--- src/rtl/apb_uart_pkg.sv ---
`default_nettype none
// +----------------------------------------------------------------------+
// | apb_uart_pkg : shared types and helpers for the UART receive path     |
// | Rev 1.0                                                               |
// +----------------------------------------------------------------------+
package apb_uart_pkg;

  typedef enum logic [1:0] {
    S_IDLE  = 2'd0,
    S_LOW   = 2'd1,
    S_BREAK = 2'd2
  } line_state_e;

  localparam int unsigned CTI_CHARS = 4;

  // start + data + optional parity + stop(s), 7..12
  function automatic logic [3:0] frame_bits(input logic [1:0] bits,
                                            input logic       pen,
                                            input logic       stb);
    frame_bits = 4'd7 + {2'b00, bits} + {3'b000, pen} + {3'b000, stb};
  endfunction

endpackage
`default_nettype wire

--- src/rtl/apb_uart_rx_frontend_if.sv ---
`default_nettype none
// +----------------------------------------------------------------------+
// | apb_uart_rx_frontend_if : pin, config and FIFO-status bundle          |
// | Rev 1.0                                                               |
// +----------------------------------------------------------------------+
interface apb_uart_rx_frontend_if #(
  parameter int DIV_WIDTH = 16
);
  logic                 rx_pad_i;
  logic [DIV_WIDTH-1:0] cfg_div_i;
  logic [1:0]           cfg_bits_i;
  logic                 cfg_parity_en_i;
  logic                 cfg_stop_bits_i;
  logic                 rx_fifo_empty_i;
  logic                 rx_push_i;
  logic                 rx_pop_i;
  logic                 break_clr_i;
  logic                 rx_o;
  logic                 break_o;
  logic                 cti_o;

  modport master (
    output rx_pad_i, cfg_div_i, cfg_bits_i, cfg_parity_en_i, cfg_stop_bits_i,
    output rx_fifo_empty_i, rx_push_i, rx_pop_i, break_clr_i,
    input  rx_o, break_o, cti_o
  );

  modport slave (
    input  rx_pad_i, cfg_div_i, cfg_bits_i, cfg_parity_en_i, cfg_stop_bits_i,
    input  rx_fifo_empty_i, rx_push_i, rx_pop_i, break_clr_i,
    output rx_o, break_o, cti_o
  );
endinterface
`default_nettype wire

--- src/rtl/apb_uart_sync_filter.sv ---
`default_nettype none
// +----------------------------------------------------------------------+
// | apb_uart_sync_filter : pad synchroniser plus glitch filter            |
// | Rev 1.0                                                               |
// +----------------------------------------------------------------------+
module apb_uart_sync_filter #(
  parameter int SYNC_STAGES = 2,
  parameter int FILT_LEN    = 3
) (
  input  wire logic CLK,
  input  wire logic RESETN,
  input  wire logic rx_pad_i,
  output logic      rx_o
);

  logic [SYNC_STAGES-1:0] r_sync;
  logic [3:0]             r_filt_cnt;
  logic                   r_rx;
  logic                   w_rx_sync;

  assign w_rx_sync = r_sync[SYNC_STAGES-1];
  assign rx_o      = r_rx;

  always_ff @(posedge CLK or negedge RESETN) begin
    if (!RESETN) begin
      r_sync <= '1;
    end else begin
      r_sync <= {r_sync[SYNC_STAGES-2:0], rx_pad_i};
    end
  end

  // The increment that would reach FILT_LEN toggles the line directly.
  always_ff @(posedge CLK or negedge RESETN) begin
    if (!RESETN) begin
      r_filt_cnt <= '0;
      r_rx       <= 1'b1;
    end else if (w_rx_sync == r_rx) begin
      r_filt_cnt <= '0;
    end else if (r_filt_cnt == 4'(FILT_LEN - 1)) begin
      r_rx       <= w_rx_sync;
      r_filt_cnt <= '0;
    end else begin
      r_filt_cnt <= r_filt_cnt + 4'd1;
    end
  end

endmodule
`default_nettype wire

--- src/rtl/apb_uart_rx_frontend.sv ---
`default_nettype none
// +----------------------------------------------------------------------+
// | apb_uart_rx_frontend : line conditioning, break detect, char timeout  |
// | Rev 1.0                                                               |
// +----------------------------------------------------------------------+
module apb_uart_rx_frontend
  import apb_uart_pkg::*;
#(
  parameter int SYNC_STAGES = 2,
  parameter int FILT_LEN    = 3,
  parameter int DIV_WIDTH   = 16
) (
  input wire logic              CLK,
  input wire logic              RESETN,
  apb_uart_rx_frontend_if.slave bus
);

  localparam logic [1:0]           c_st_idle  = S_IDLE;
  localparam logic [1:0]           c_st_low   = S_LOW;
  localparam logic [1:0]           c_st_break = S_BREAK;
  localparam logic [DIV_WIDTH-1:0] c_div_one  = DIV_WIDTH'(1);

  logic                 w_rx;
  logic                 r_rx_q;
  logic                 w_rise;
  logic                 w_fall;
  logic                 w_edge;
  logic [DIV_WIDTH-1:0] w_div;
  logic [DIV_WIDTH-1:0] r_div_cnt;
  logic                 w_tick;
  logic [3:0]           w_fb;
  logic [5:0]           w_to_limit;
  logic [1:0]           r_state;
  logic [3:0]           r_low_cnt;
  logic                 r_break;
  logic [5:0]           r_to_cnt;
  logic                 r_cti;
  logic                 w_cti_clr;
  logic                 w_to_clr;

  apb_uart_sync_filter #(
    .SYNC_STAGES (SYNC_STAGES),
    .FILT_LEN    (FILT_LEN)
  ) u_sync_filter (
    .CLK      (CLK),
    .RESETN   (RESETN),
    .rx_pad_i (bus.rx_pad_i),
    .rx_o     (w_rx)
  );

  assign bus.rx_o    = w_rx;
  assign bus.break_o = r_break;
  assign bus.cti_o   = r_cti;

  assign w_rise     = ~r_rx_q & w_rx;
  assign w_fall     = r_rx_q & ~w_rx;
  assign w_edge     = w_rise | w_fall;
  assign w_div      = bus.cfg_div_i;
  assign w_fb       = frame_bits(bus.cfg_bits_i, bus.cfg_parity_en_i, bus.cfg_stop_bits_i);
  assign w_to_limit = 6'(CTI_CHARS) * {2'b00, w_fb};

  // >= rather than == keeps the divider sane when the divisor shrinks at runtime
  assign w_tick = (w_div != '0) && !w_edge && (r_div_cnt >= (w_div - c_div_one));

  assign w_cti_clr = bus.rx_fifo_empty_i | bus.rx_push_i | bus.rx_pop_i;
  assign w_to_clr  = w_cti_clr | ~w_rx;

  always_ff @(posedge CLK or negedge RESETN) begin
    if (!RESETN) begin
      r_rx_q    <= 1'b1;
      r_div_cnt <= '0;
    end else begin
      r_rx_q <= w_rx;
      if ((w_div == '0) || w_edge || w_tick) begin
        r_div_cnt <= '0;
      end else begin
        r_div_cnt <= r_div_cnt + c_div_one;
      end
    end
  end

  // Clear is written first so a coincident set overrides it.
  always_ff @(posedge CLK or negedge RESETN) begin
    if (!RESETN) begin
      r_state   <= c_st_idle;
      r_low_cnt <= '0;
      r_break   <= 1'b0;
    end else begin
      if (bus.break_clr_i) begin
        r_break <= 1'b0;
      end
      case (r_state)
        c_st_idle: begin
          if (w_fall) begin
            r_state   <= c_st_low;
            r_low_cnt <= '0;
          end
        end
        c_st_low: begin
          if (w_rise) begin
            r_state <= c_st_idle;
          end else if (w_tick) begin
            r_low_cnt <= r_low_cnt + 4'd1;
            if ((r_low_cnt + 4'd1) >= w_fb) begin
              r_state <= c_st_break;
              r_break <= 1'b1;
            end
          end
        end
        c_st_break: begin
          if (w_rise) begin
            r_state <= c_st_idle;
          end
        end
        default: r_state <= c_st_idle;
      endcase
    end
  end

  always_ff @(posedge CLK or negedge RESETN) begin
    if (!RESETN) begin
      r_to_cnt <= '0;
      r_cti    <= 1'b0;
    end else begin
      if (w_to_clr) begin
        r_to_cnt <= '0;
      end else if (w_tick) begin
        r_to_cnt <= ((r_to_cnt + 6'd1) >= w_to_limit) ? w_to_limit : (r_to_cnt + 6'd1);
      end
      if (w_cti_clr) begin
        r_cti <= 1'b0;
      end else if (w_tick && !w_to_clr && ((r_to_cnt + 6'd1) >= w_to_limit)) begin
        r_cti <= 1'b1;
      end
    end
  end

endmodule
`default_nettype wire

--- src/flat_wrapper.sv ---
// flat-port wrapper written by rule: the top's interface ports become plain ports
module apb_uart_rx_frontend_flat import apb_uart_pkg::*;
#(
  parameter int SYNC_STAGES = 2,
  parameter int FILT_LEN    = 3,
  parameter int DIV_WIDTH   = 16
)
  (CLK, RESETN, bus_rx_pad_i, bus_cfg_div_i, bus_cfg_bits_i, bus_cfg_parity_en_i, bus_cfg_stop_bits_i, bus_rx_fifo_empty_i, bus_rx_push_i, bus_rx_pop_i, bus_break_clr_i, bus_rx_o, bus_break_o, bus_cti_o);
  apb_uart_rx_frontend_if #(.DIV_WIDTH(DIV_WIDTH)) bus_i ();
  input wire logic CLK;
  input wire logic RESETN;
  input wire logic [$bits(bus_i.rx_pad_i)-1:0] bus_rx_pad_i;
  input wire logic [$bits(bus_i.cfg_div_i)-1:0] bus_cfg_div_i;
  input wire logic [$bits(bus_i.cfg_bits_i)-1:0] bus_cfg_bits_i;
  input wire logic [$bits(bus_i.cfg_parity_en_i)-1:0] bus_cfg_parity_en_i;
  input wire logic [$bits(bus_i.cfg_stop_bits_i)-1:0] bus_cfg_stop_bits_i;
  input wire logic [$bits(bus_i.rx_fifo_empty_i)-1:0] bus_rx_fifo_empty_i;
  input wire logic [$bits(bus_i.rx_push_i)-1:0] bus_rx_push_i;
  input wire logic [$bits(bus_i.rx_pop_i)-1:0] bus_rx_pop_i;
  input wire logic [$bits(bus_i.break_clr_i)-1:0] bus_break_clr_i;
  output wire logic [$bits(bus_i.rx_o)-1:0] bus_rx_o;
  output wire logic [$bits(bus_i.break_o)-1:0] bus_break_o;
  output wire logic [$bits(bus_i.cti_o)-1:0] bus_cti_o;
  assign bus_i.rx_pad_i = bus_rx_pad_i;
  assign bus_i.cfg_div_i = bus_cfg_div_i;
  assign bus_i.cfg_bits_i = bus_cfg_bits_i;
  assign bus_i.cfg_parity_en_i = bus_cfg_parity_en_i;
  assign bus_i.cfg_stop_bits_i = bus_cfg_stop_bits_i;
  assign bus_i.rx_fifo_empty_i = bus_rx_fifo_empty_i;
  assign bus_i.rx_push_i = bus_rx_push_i;
  assign bus_i.rx_pop_i = bus_rx_pop_i;
  assign bus_i.break_clr_i = bus_break_clr_i;
  assign bus_rx_o = bus_i.rx_o;
  assign bus_break_o = bus_i.break_o;
  assign bus_cti_o = bus_i.cti_o;
  apb_uart_rx_frontend #(.SYNC_STAGES(SYNC_STAGES), .FILT_LEN(FILT_LEN), .DIV_WIDTH(DIV_WIDTH)) u_core (.CLK(CLK), .RESETN(RESETN), .bus(bus_i));
endmodule
--- config.mk ---
export PLATFORM = asap7
export DESIGN_NAME = apb_uart_rx_frontend_flat
export DESIGN_NICKNAME = d
export VERILOG_FILES = /design/src/rtl/apb_uart_pkg.sv /design/src/rtl/apb_uart_rx_frontend_if.sv /design/src/rtl/apb_uart_sync_filter.sv /design/src/rtl/apb_uart_rx_frontend.sv /design/src/flat_wrapper.sv
export SDC_FILE = /design/constraint.sdc
export NUM_CORES = 1
export LEC_CHECK = 0
export BUFFER_PORTS_ARGS = -buffer_cell BUFx2_ASAP7_75t_R
export CORE_ASPECT_RATIO = 1.2
export CORE_MARGIN = 1
export CORE_UTILIZATION = 45
export CORNER = TC
export DETAILED_ROUTE_END_ITERATION = 16
export GPL_ROUTABILITY_DRIVEN = 0
export MAX_ROUTING_LAYER = M5
export PLACE_DENSITY_LB_ADDON = 0.3
export SYNTH_ARGS = -nofsm -noshare
export SYNTH_HDL_FRONTEND = slang
export SYNTH_HIERARCHICAL = 1
export SYNTH_MINIMUM_KEEP_SIZE = 0
export SYNTH_SLANG_ARGS = --single-unit
--- constraint.sdc ---
# times in ps, capacitances in fF
create_clock -name CLK -period 770 [get_ports CLK]
set_clock_uncertainty 10 [all_clocks]
set_input_delay 154 -clock CLK [delete_from_list [all_inputs] [get_ports CLK]]
set_output_delay 154 -clock CLK [all_outputs]
set_load 2 [all_outputs]
# --- Word level (Yosys, flattened, before mapping) ---
# Index checks and enable logic that the tools add are counted.
op_classes:
  add_sub_neg: 8
  magnitude_cmp: 3
  eq_ne: 10
  muxes: 23
  bitwise: 9
  n_reduce_logical: 17
op_table:
  columns: ["cell", "n"]
  rows:
  - ["4-bit 2-to-1 mux", 5]
  - ["6-bit 2-to-1 mux", 3]
  - ["16-bit by 1-bit adder with 16-bit output, second input constant", 1]
  - ["16-bit >= comparator", 1]
  - ["16-bit zero test", 1]
  - ["16-bit 2-to-1 mux", 1]
  - ["16-bit nonzero test", 1]
  - ["16-bit by 1-bit subtractor with 16-bit output, second input constant", 1]
  - ["2-bit 2-to-1 mux", 5]
  - ["4-bit by 1-bit adder with 4-bit output", 2]
  - ["4-bit by 1-bit adder with 4-bit output, second input constant", 2]
  - ["4-bit case mux with 2 select lines", 1]
  - ["4-bit AND reduction", 2]
  - ["1-bit 2-to-1 mux", 7]
  - ["6-bit by 1-bit adder with 6-bit output, second input constant", 1]
  - ["6-bit >= comparator", 1]
  - ["2-bit by 1-bit inequality test with 1-bit output, second input constant", 3]
  - ["3-bit by 1-bit inequality test with 1-bit output, second input constant", 2]
  - ["2-bit case mux with 3 select lines", 1]
  - ["2-bit nonzero test", 3]
  - ["3-bit by 2-bit adder with 4-bit output, first input constant", 1]
  - ["4-bit by 2-bit == test with 1-bit output, second input constant", 1]
  - ["4-bit >= comparator", 1]
  - ["1-bit logical AND", 4]
  - ["other kinds (11)", 19]
word_totals:
  ff_bits: 38
  in_bits: 27
  output_inout_bits: 3

# --- Depth between registers and ports, before layout ---
# Gate-level depths: netlist of run 1.
depth:
  depth_word: 10
  ltp_mapped: 11

# --- By module ---
# The synthesis of run 1 kept the hierarchy.
by_module_without_submodules:
  columns: ["mod", "n_inst", "cells_each", "area_per_inst_um2", "seq_area_each_um2"]
  rows:
  - ["apb_uart_rx_frontend", 1, 308, 41.130, 11.751]
  - ["apb_uart_sync_filter", 1, 26, 4.374, 2.654]

# --- Worst setup path before layout of run 1 ---
# OpenSTA, ideal clock, no wires.
synth_path:
  path_type: "input port to flip-flop"
  startpoint: "input bus_cfg_div_i[4]"
  endpoint: "register u_core.r_to_cnt[2]"
  setup_ps: 19.6
  arrival_time_ps: 496.9
  t_required_ps: 740.4
  setup_slack_ps: 243.5
  stages: 11
  cell_sequence: "OR5x1 BUFx3 OR4x1 AND4x1 OR4x1 AND2x2 OA211x2 AOI211x1 BUFx3 OR3x1 OA211x2"
synth_between:
  elab_chain_cells: 4
  word_cells_on_any_way: 6
  cone_classes: "1 x add/sub; 1 x order compare; 4 x reduce/logical"
synth_rtl:
  columns: ["item", "line_no", "source"]
  rows:
  - ["from (decl)", "flat_wrapper.sv:13", "input wire logic [$bits(bus_i.cfg_div_i)-1:0] bus_cfg_div_i;"]
  - ["16-bit by 1-bit subtractor with 16-bit output / 16-bit nonzero test (equally long branches)", "apb_uart_rx_frontend.sv:63", "assign w_tick = (w_div != '0) && !w_edge && (r_div_cnt >= (w_div - c_div_one));"]
  - ["16-bit >= comparator / 1-bit logical AND (equally long branches)", "apb_uart_rx_frontend.sv:63", null]
  - ["1-bit logical AND (*)", "apb_uart_rx_frontend.sv:63", null]
  - ["2-bit nonzero test (no source line) (*)", null, null]
  - ["to (signal assigned)", "apb_uart_rx_frontend.sv:128", "r_to_cnt <= ((r_to_cnt + 6'd1) >= w_to_limit) ? w_to_limit : (r_to_cnt + 6'd1);"]
  - ["to (decl)", "apb_uart_rx_frontend.sv:36", "logic [5:0] r_to_cnt;"]
# Mark *: on every way between the ends. The rest lies on a longest branch, timed or not.
# A chain may end at the register's enable or synchronous reset.

# --- Final worst setup path of run 1 ---
layout_path:
  startpoint: "input bus_cfg_div_i[4]"
  endpoint: "register u_core.r_div_cnt[14]"
layout_between:
  elab_chain_cells: 5
  word_cells_on_any_way: 9
  cone_classes: "1 x add/sub; 1 x order compare; 1 x mux; 6 x reduce/logical"
layout_rtl:
  columns: ["item", "line_no", "source"]
  rows:
  - ["16-bit by 1-bit subtractor with 16-bit output / 16-bit nonzero test (equally long branches)", "apb_uart_rx_frontend.sv:63", null]
  - ["16-bit >= comparator / 1-bit logical AND (equally long branches)", "apb_uart_rx_frontend.sv:63", null]
  - ["1-bit logical AND", "apb_uart_rx_frontend.sv:63", null]
  - ["1-bit logical OR (*)", "apb_uart_rx_frontend.sv:74", "if ((w_div == '0) || w_edge || w_tick) begin"]
  - ["16-bit 2-to-1 mux (*)", "apb_uart_rx_frontend.sv:74", null]
  - ["to (signal assigned)", "apb_uart_rx_frontend.sv:77", "r_div_cnt <= r_div_cnt + c_div_one;"]
  - ["to (decl)", "apb_uart_rx_frontend.sv:29", "logic [DIV_WIDTH-1:0] r_div_cnt;"]
# Marked as above.

==> results.sh, run 1 <==
export IMPL_crit_required_ps=798
export IMPL_cts_buffers=5
export IMPL_yosysTopAreaCell="DFFASRHQNx1"
export IMPL_multi_input_comb_area_sq_um=28.31
export IMPL_grt_max_degree=39
export IMPL_drt_wl_total_microns=761
export IMPL_cts_tree="done"
export IMPL_core_sq_um=98.56
export IMPL_clock_fmax_ghz=1.766
export IMPL_die_y_microns=13.02
export IMPL_yosysWarnings=34
export IMPL_cp_max_fo=13
export IMPL_hold_viol_final=0
export IMPL_cts_post_setup_buffers_inserted=0
export IMPL_clock_latency_ps=56
export IMPL_synthTopCellsByArea="DFFASRHQNx1 32%, OR3x1 6.0%, XOR2x2 4.9%, XNOR2x2 4.2%, AND3x1 4.0%"
export IMPL_portBuffers=29
export IMPL_ir_drop_uv=1185
export IMPL_outcome="finished clean"
export IMPL_cts_hold_buf=0
export IMPL_drv_slew=0
export IMPL_netlist_area_leader_share_pct=31.66
export IMPL_finalNetCount=422
export IMPL_min_from="u_core/u_sync_filter/r_sync[0]"
export IMPL_worst_pin_slew_ps=182.2
export IMPL_dp_cells=468
export IMPL_drtAntennaViolNets=0
export IMPL_max_slew_margin_pct=43.05
export IMPL_power_leakage_nw=37.69
export IMPL_start_kind="input port"
export IMPL_fin_tns_setup_ps=0
export IMPL_cts_resized_gates=0
export IMPL_layout_common_cells="38 x INVx1, 38 x DFFASRHQNx1, 38 x TIEHIx1"
export IMPL_fp_dieW_microns=11.18
export IMPL_grt_pass1_wl_mm=1.301
export IMPL_postSynthAreaPerCell_sq_um=0.1362
export IMPL_area_growth_syn_to_layout_pct=12.98
export IMPL_dr_pass1_iters=4
export IMPL_synth_seq_area_share_pct=31.66
export IMPL_synth_area_sq_um=45.50
export IMPL_fillers=554
export IMPL_vias=3138
export IMPL_cts_root_buf="BUFx4"
export IMPL_drt_first_iter_violations=62
export IMPL_antenna_cells=0
export IMPL_postSynthCellCount=334
export IMPL_cp_data_arrival_time_ps=594
export IMPL_rr_startpoint="u_core/r_div_cnt[0]"
export IMPL_grt_pass1_vias=3114
export IMPL_start_util_pct=46.17
export IMPL_p_per_area_mw_per_mm2=3407
export IMPL_clkSlewWorstSetupHoldPaths_ps=22
export IMPL_hold_ws_ps=36.57
export IMPL_crit_start="bus_cfg_div_i[4]"
export IMPL_seq_area_sq_um=14.41
export IMPL_via_per_inst=6.606
export IMPL_hp_class="reg -> reg"
export IMPL_grtUsageTotal_pct=8.764
export IMPL_max_cap_violations=0
export IMPL_rsz0062_at_grt="no"
export IMPL_final_util_pct=52.16
export IMPL_io_pins=30
export IMPL_drc=0
export IMPL_finalSetupViolations=0
export IMPL_drive_gt1_share_pct=31.90
export IMPL_finalCritPeriodShare_pct=73.55
export IMPL_rows=40
export IMPL_fin_cells=475
export IMPL_die_area_sq_um=145.5
export IMPL_synth_seq_cells=38
export IMPL_dp_final_hpwl_microns=589.2
export IMPL_cts_htree_levels=2
export IMPL_clock_path_buffers=2
export IMPL_drt_wirelength_per_cell_microns=1.602
export IMPL_critPathKind="in -> reg"
export IMPL_fin_crit_ps=566.3
export IMPL_synth_cell_types=44
export IMPL_critPathCaptureType="flip-flop"
export IMPL_rrSetupSlack_ps=289
export IMPL_cts_num_sinks=38
export IMPL_overflow=0
[area by class of cell]
class                           instances  area share [%]
Clock buffer                            7           1.787
Tap cell                               80           4.538
Timing Repair Buffer                   29           4.112
Inverter                               38           3.233
Sequential cell                        38           28.02
Multi-Input combinational cell        245           55.08
Tie cell                               38           3.233
[worst max-delay path, cell delays in order]
cell,delay (ps)
BUFx2,19
OR5x1,76
OR4x1,62
AND4x1,26
OR4x1,40
AND2x2,23
OA211x2,34
AOI211x1,69
AND2x4,52
AND3x2,34
[cells in the mapped netlist, drive strengths merged]
cell type / instances
AND2: 14
AND3: 31
AND4: 3
AND5: 2
AO21: 14
AO211: 1
AO22: 2
AO221: 1
AO222: 1
AO31: 1
AO32: 6
AO33: 1
AOI21: 5
AOI211: 5
AOI22: 1
AOI221: 1
BUF: 11
DFFASRHQN: 38
INV: 38
MAJ: 3
NAND2: 21
NAND3: 1
NOR2: 10
NOR3: 4
OA21: 6
OA211: 10
OA22: 1
OA221: 2
OA31: 2
OAI21: 15
OAI22: 2
OR2: 12
OR3: 31
OR4: 7
OR5: 2
TIEHI: 2
XNOR2: 12
XOR2: 15
[per-stage QoR]
step | power (mW) | instance area (sq um) | setup slack [ps]
floorplan | 0.1307 | 47.08 | 243.5
global placement | 0.1329 | 50.49 | 149.6
detailed placement | 0.1338 | 50.49 | 148.3
CTS | 0.1755 | 51.41 | 206.9
global route | 0.1817 | 51.41 | 197.3
finish | 0.1752 | 51.41 | 203.7
[state kept, by name, summed over array words and instances, names as in the netlist]
signal and count:
u_core/r_div_cnt 16, u_core/r_to_cnt 6, u_core/r_low_cnt 4, u_core/u_sync_filter/r_filt_cnt 4, u_core/r_state 2, u_core/u_sync_filter/r_sync 2, u_core/bus.break_o 1, u_core/bus.cti_o 1
u_core/r_rx_q 1, u_core/u_sync_filter/rx_o 1
[where the power goes]
group | internal [mW] | leakage, nW | switching [mW]
sequential | 0.0467 | 5.62 | 0.00969
clock | 0.0226 | 1.21 | 0.0194
combinational | 0.0309 | 30.9 | 0.0457
total | 0.100 | 37.7 | 0.0748
[metal layers]
layer  track usage (%)  vias to the layer above  routed length, microns
M3               15.33                       87                     417
M7                   -                        -                       0
M6                   -                        0                       0
M5               2.342                        0                      26
M1                   -                     1261                       -
M4               1.595                       26                      31
M2               13.15                     1764                     285
[final timing paths]
path / endpoint / cells past startpoint
setup / recovery: u_core/r_div_cnt[14] / 10
hold / removal: u_core/u_sync_filter/r_sync[1] / 1
setup reg to reg: u_core/r_div_cnt[15] / 9
hold reg to reg: u_core/u_sync_filter/r_sync[1] / 1
max in group asynchronous: u_core/u_sync_filter/rx_o / 1
min in group asynchronous: u_core/bus.cti_o / 1
[cells by family after synthesis]
group / synth area share, %
flops: 31.66
other cells: 0.1922
fa+ha+maj: 0.8651
compound gates: 21.53
simple gates: 30.28
buf+inv: 5.928
xor+xnor: 9.548
(Power assumes the default switching activity.)
==> run 2: changes to the inputs <==
==> constraint.sdc (replaced) <==
# times in ps, capacitances in fF
create_clock -name CLK -period 540 [get_ports CLK]
set_clock_uncertainty 10 [all_clocks]
set_input_delay 108 -clock CLK [delete_from_list [all_inputs] [get_ports CLK]]
set_output_delay 108 -clock CLK [all_outputs]
set_load 2 [all_outputs]
==> run 2 against run 1 <==
  * Power is 37% higher
  * Flip-flop and latch count unchanged
  * Die area did not move
  * Via count rose by 3.5%
  * First-iteration DRC count is 8.1% higher
  * Sequential share of layout area decreased by 0.11 points
  * Design area up 0.40%
  * Sequential power is 37% higher
  * Critical endpoint is now u_core/r_to_cnt[3]
  * Worst setup slack worse by 150 ps
  * Count of clock-buffer cells in the layout down 1
  * Largest power group unchanged
==> results.sh, run 2 (synthesis gave the netlist of run 1 again) <==
export IMPL_power_leakage_nw=38.08
export IMPL_area_growth_syn_to_layout_pct=13.43
export IMPL_start_kind="input port"
export IMPL_vias=3247
export IMPL_cts_resized_gates=0
export IMPL_cts_post_setup_buffers_inserted=0
export IMPL_fin_cells=479
export IMPL_io_pins=30
export IMPL_largest_reg_flops=16
export IMPL_start_util_pct=46.17
export IMPL_cts_htree_levels=2
export IMPL_drt_wirelength_per_cell_microns=1.574
export IMPL_outcome="finished clean"
export IMPL_clock_fmax_ghz=2.071
export IMPL_portBuffers=29
export IMPL_crit_required_ps=567
export IMPL_max_cap_violations=0
export IMPL_overflow=0
export IMPL_hold_viol_final=0
export IMPL_drt_wl_total_microns=754
export IMPL_cts_buffers=5
export IMPL_die_area_sq_um=145.5
export IMPL_core_sq_um=98.56
export IMPL_dp_cells=473
export IMPL_worst_slack_ps=57.07
export IMPL_cp_data_arrival_time_ps=510
export IMPL_rsz0062_at_grt="no"
export IMPL_rows=40
export IMPL_p_total_uw=240.5
export IMPL_finalNetCount=427
export IMPL_clkSlewWorstSetupHoldPaths_ps=21
export IMPL_regMostFlops="u_core/r_div_cnt"
export IMPL_rr_startpoint="u_core/r_div_cnt[3]"
export IMPL_grt_pass1_vias=3035
export IMPL_die_y_microns=13.02
export IMPL_via_per_inst=6.779
export IMPL_cp_max_fo=9
export IMPL_max_slew_margin_pct=41.36
export IMPL_ir_drop_uv=2025
export IMPL_fp_dieW_microns=11.18
export IMPL_clock_path_buffers=2
export IMPL_hold_depth=1
export IMPL_drt_first_iter_violations=67
export IMPL_grt_pass1_wl_mm=1.317
export IMPL_grt_max_degree=39
export IMPL_top_regs="u_core/r_div_cnt: 16 flops, u_core/r_to_cnt: 6 flops"
export IMPL_clock_latency_ps=55
export IMPL_critPathCaptureType="flip-flop"
export IMPL_finalCritPeriodShare_pct=89.43
export IMPL_cts_root_buf="BUFx4"
export IMPL_finalSetupViolations=0
export IMPL_drc=0
export IMPL_cts_tree="done"
export IMPL_drive_gt1_share_pct=32.58
export IMPL_worst_pin_slew_ps=187.6
export IMPL_critPathKind="in -> reg"
export IMPL_post_dp_cell_area_sq_um=50.93
export IMPL_dr_pass1_iters=4
export IMPL_fin_crit_ps=482.9
export IMPL_antenna_cells=0
export IMPL_layout_common_cells="38 x INVx1, 38 x DFFASRHQNx1, 38 x TIEHIx1"
export IMPL_worstReg2RegEnd="u_core/r_div_cnt[15]"
export IMPL_p_per_area_mw_per_mm2=4660
export IMPL_rr_worst_depth=9
export IMPL_rrSetupSlack_ps=80
export IMPL_drv_slew=0
export IMPL_cts_hold_buf=0
export IMPL_hold_path_end="u_core/u_sync_filter/r_sync[1]"
export IMPL_pre_cts_ws_ps=-0.6574
export IMPL_dp_final_hpwl_microns=595.1
export IMPL_drtAntennaViolNets=0
export IMPL_grtUsageTotal_pct=8.832
export IMPL_fillers=530
export IMPL_stdcell_area_sq_um=51.61
export IMPL_final_util_pct=52.37
export IMPL_min_from="u_core/u_sync_filter/r_sync[0]"
export IMPL_hp_class="reg -> reg"
export IMPL_cts_num_sinks=38
[run 2: changes by cell type in the layout (fill, tap and decap cells not counted), sizes merged]
cell  change
BUF       +4
[run 2: power breakdown]
part | internal [mW] | leakage (nW) | switching [mW]
combinational | 0.0464 | 31.6 | 0.0684
clock | 0.0230 | 0.836 | 0.0252
sequential | 0.0667 | 5.62 | 0.0108
total | 0.136 | 38.1 | 0.104
[run 2: routing by layer]
| metal | up-vias | wire (microns) | track usage, % |
|---|---|---|---|
| M1 | 1270 | - | - |
| M2 | 1839 | 291 | 14.74 |
| M3 | 116 | 405 | 14.61 |
| M4 | 22 | 36 | 1.623 |
| M5 | 0 | 20 | 1.822 |
| M6 | 0 | 0 | - |
| M7 | - | 0 | - |
[run 2: how the worst max path moves through the flow]
stage | startpoint | cells past startpoint | to
3_3_place_gp | bus_cfg_div_i[4] | 11 | u_core/r_to_cnt[2]
4_1_cts | bus_cfg_div_i[4] | 11 | u_core/r_to_cnt[4]
3_5_place_dp | bus_cfg_div_i[4] | 11 | u_core/r_to_cnt[3]
5_1_grt | bus_cfg_div_i[4] | 11 | u_core/r_to_cnt[3]
6_report | bus_cfg_div_i[4] | 11 | u_core/r_to_cnt[3]
2_1_floorplan | bus_cfg_div_i[4] | 11 | u_core/r_to_cnt[2]
[run 2: critical path, stage by stage]
cell      delay [ps]
BUFx2             19
OR5x1             76
OR4x1             61
AND4x1            26
OR4x1             40
AND2x2            22
OA211x2           33
AOI211x1          38
BUFx3             37
OR3x1             19
OA211x2           26
[run 2: cell type report]
| type | instances | area, sq um | share of cell area (%) |
|---|---|---|---|
| inverter | 38 | 1.662 | 3.220 |
| tap | 80 | 2.333 | 4.520 |
| clock buffer | 6 | 0.6853 | 1.328 |
| tie | 38 | 1.662 | 3.220 |
| multi-input combinational | 245 | 28.31 | 54.86 |
| sequential | 38 | 14.41 | 27.91 |
| timing repair buffer | 34 | 2.552 | 4.944 |
[run 2: metrics by stage]
step,TNS (ps),hold slack [ps]
5_1_grt,0,37.68
6_report,0,36.57
3_3_place_gp,0,36.77
3_5_place_dp,-1.531,37.38
4_1_cts,0,36.81
2_1_floorplan,0,36.63
==> run 3: changes to the inputs <==
--- a/config.mk
+++ b/config.mk
@@ -16,6 +16,4 @@
 export PLACE_DENSITY_LB_ADDON = 0.3
 export SYNTH_ARGS = -nofsm -noshare
 export SYNTH_HDL_FRONTEND = slang
-export SYNTH_HIERARCHICAL = 1
-export SYNTH_MINIMUM_KEEP_SIZE = 0
 export SYNTH_SLANG_ARGS = --single-unit
==> run 3 against run 2 <==
  * Via count grew 2.6%
  * Area after synthesis shrank 2.1%
  * Fmax rose by 5.2%
  * Global-route usage increased by 0.17 points
  * Sequential power increased by 7.1%
  * Largest cell class unchanged
  * Clock power grew 24%
  * Critical path depth is the same
  * Core utilization shrank 0.29 points
  * Combinational power down 25%
  * Highest routed layer unchanged
  * Hold slack gained 0.59 ps
  * Wire length is 5.4% higher
  * Synthesized cell count rose by 3.0%
==> results.sh, run 3 <==
export IMPL_outcome="finished clean"
export IMPL_crit_buf_inv=2
export IMPL_final_util_pct=52.08
export IMPL_worstReg2RegEnd="u_core.r_div_cnt[15]"
export IMPL_die_y_microns=12.90
export IMPL_fin_crit_ps=459.1
export IMPL_crit_top_cell="OA211x2"
export IMPL_finalCritPeriodShare_pct=85.02
export IMPL_vias=3330
export IMPL_drt_wl_total_microns=795
export IMPL_portBuffers=29
export IMPL_p_per_area_mw_per_mm2=4521
export IMPL_drc=0
export IMPL_finalSetupViolations=0
export IMPL_finalNetCount=434
export IMPL_dp_final_hpwl_microns=605.8
export IMPL_regMostFlops="u_core.r_div_cnt"
export IMPL_critPathKind="in -> reg"
export IMPL_drv_slew=0
export IMPL_via_per_inst=6.824
export IMPL_top_regs="u_core.r_div_cnt: 16 flops, u_core.r_to_cnt: 6 flops"
export IMPL_max_slew_margin_pct=41.74
export IMPL_hp_class="reg -> reg"
export IMPL_cpLargestDelayFamily="compound AO/OA/AOI/OAI gates"
export IMPL_postSynthAreaPerCell_sq_um=0.1296
export IMPL_cts_buffers=5
export IMPL_grt_max_degree=39
export IMPL_postSynthCellCount=344
export IMPL_max_cap_violations=0
export IMPL_die_area_sq_um=143.0
export IMPL_ir_drop_uv=1621
export IMPL_cp_slowest_stage_delay_ps=53
export IMPL_clock_fmax_ghz=2.178
export IMPL_rr_startpoint="u_core.r_div_cnt[0]"
export IMPL_start_util_pct=45.76
export IMPL_grt_pass1_wl_mm=1.346
export IMPL_dr_pass1_iters=4
export IMPL_yosysTopAreaCell="DFFASRHQNx1"
export IMPL_drive_gt1_share_pct=29.66
export IMPL_critPathCaptureType="flip-flop"
export IMPL_synth_cell_types=37
export IMPL_crit_cells=11
export IMPL_netlist_area_leader_share_pct=32.32
export IMPL_layout_common_cells="38 x DFFASRHQNx1, 38 x TIEHIx1, 37 x OR3x1"
export IMPL_cp_data_arrival_time_ps=487
export IMPL_hold_path_end="u_core.u_sync_filter.r_sync[1]"
export IMPL_cp_cell_sequence="BUFx2, OR4x2, BUFx3, OR2x2, AO32x1, OA211x2, OA211x2, OAI21x1, AO21x2, OA21x2, OA211x2"
export IMPL_crit_required_ps=568
export IMPL_hold_viol_final=0
export IMPL_cts_resized_gates=0
export IMPL_rr_worst_depth=9
export IMPL_synth_async_sr_flop_share_pct=100.0
export IMPL_fp_dieW_microns=11.09
export IMPL_worst_slack_ps=80.87
export IMPL_power_leakage_nw=36.59
export IMPL_grt_pass1_vias=3154
export IMPL_area_growth_syn_to_layout_pct=13.80
export IMPL_clock_latency_ps=56
export IMPL_rows=40
export IMPL_synth_main_ff_cell="DFFASRHQNx1"
export IMPL_cp_slowest_cell="AO21x2"
export IMPL_drtAntennaViolNets=0
export IMPL_synthTopCellsByArea="DFFASRHQNx1 32%, OR3x1 7.3%, AND3x1 5.7%, NAND2x1 5.7%, OA211x2 3.7%"
export IMPL_cts_num_sinks=38
export IMPL_start_kind="input port"
export IMPL_min_from="u_core.u_sync_filter.r_sync[0]"
export IMPL_yosysMostFrequentCell="DFFASRHQNx1"
export IMPL_cts_root_buf="BUFx4"
export IMPL_synth_common_cells="38 x DFFASRHQNx1, 37 x OR3x1, 30 x INVx1"
export IMPL_synth_seq_cells=38
export IMPL_core_sq_um=97.39
export IMPL_cp_max_fo=17
export IMPL_overflow=0
export IMPL_clock_path_buffers=2
export IMPL_worst_pin_slew_ps=186.4
export IMPL_drt_wirelength_per_cell_microns=1.629
export IMPL_synth_area_sq_um=44.57
export IMPL_cts_tree="done"
export IMPL_io_pins=30
export IMPL_cts_hold_buf=0
export IMPL_yosysWarnings=1
export IMPL_pre_cts_ws_ps=24.05
export IMPL_drt_first_iter_violations=80
export IMPL_clkSlewWorstSetupHoldPaths_ps=20
export IMPL_hold_depth=1
export IMPL_rsz0062_at_grt="no"
export IMPL_rrSetupSlack_ps=92
export IMPL_antenna_cells=0
export IMPL_synth_seq_area_share_pct=32.32
export IMPL_largest_reg_flops=16
export IMPL_fin_tns_setup_ps=0
export IMPL_cts_htree_levels=2
export IMPL_grtUsageTotal_pct=9.005
export IMPL_cts_post_setup_buffers_inserted=0
-- run 3: cell count changes in the layout (fill, tap and decap cells not counted), sizes merged, moves of 5 or more --
cell,change
NOR2,+6
OR3,+7
XNOR2,-5
XOR2,-5
INV,-8
AO32,-5
OA21,+10
AND4,+6
NAND2,+8
-- run 3: area by class of cell --
| class | count | area (sq um) |
|---|---|---|
| clock buffers | 8 | 0.9623 |
| fillers | 527 | 46.67 |
| inverters | 30 | 1.312 |
| multi-input cells | 263 | 27.76 |
| flip-flops and latches | 38 | 14.41 |
| well taps | 80 | 2.333 |
| tie cells | 38 | 1.662 |
| repair buffers | 31 | 2.289 |
-- run 3: logic make-up (layout without fill, tap and decap cells) --
| family | count (synthesis) | in the layout | synth area share (%) |
|---|---|---|---|
| AOI/OAI and AO/OA | 79 | 79 | 21.00 |
| buffers and inverters | 42 | 69 | 5.299 |
| DFF | 38 | 38 | 32.32 |
| adders and majority gates | 3 | 3 | 0.8832 |
| other | 1 | 38 | 0.09814 |
| xor gates and xnor gates | 17 | 17 | 6.117 |
| and+or+nand+nor | 164 | 164 | 34.28 |
-- run 3: per-layer routing --
metal | wire, microns | GRT usage (%) | vias up | part of all wire [%]
M7 | 0 | - | - | 0
M1 | - | - | 1314 | -
M5 | 23 | 1.756 | 0 | 2.9
M6 | 0 | - | 0 | 0
M4 | 41 | 1.350 | 29 | 5.2
M3 | 428 | 15.21 | 159 | 54
M2 | 301 | 15.01 | 1828 | 38
-- run 3: worst max-delay path by stage --
stage                                start                   to  slack [ps]
after floorplan           bus_cfg_div_i[6]  u_core.r_low_cnt[0]          62
after global placement    bus_cfg_div_i[3]    u_core.r_state[0]          29
after detailed placement  bus_cfg_div_i[3]  u_core.r_div_cnt[4]          24
after CTS                 bus_cfg_div_i[3]    u_core.r_state[0]          83
after global routing      bus_cfg_div_i[3]    u_core.r_state[0]          74
final                     bus_cfg_div_i[3]    u_core.r_state[0]          81
-- run 3: power breakdown --
group / total [mW] / internal [mW] / switching (mW)
Combinational: 0.0867 / 0.0407 / 0.0460
Sequential: 0.0830 / 0.0673 / 0.0157
Clock: 0.0596 / 0.0325 / 0.0271
-- run 3: per-stage QoR --
step | hold WS [ps] | instance area [sq um] | instances | total power, mW
floorplan | 36.63 | 46.19 | 381 | 0.1575
global placement | 36.90 | 49.76 | 480 | 0.1701
detailed placement | 37.83 | 49.76 | 480 | 0.1713
CTS | 37.37 | 50.72 | 488 | 0.2301
global route | 38.97 | 50.72 | 488 | 0.2386
finish | 37.16 | 50.72 | 488 | 0.2293
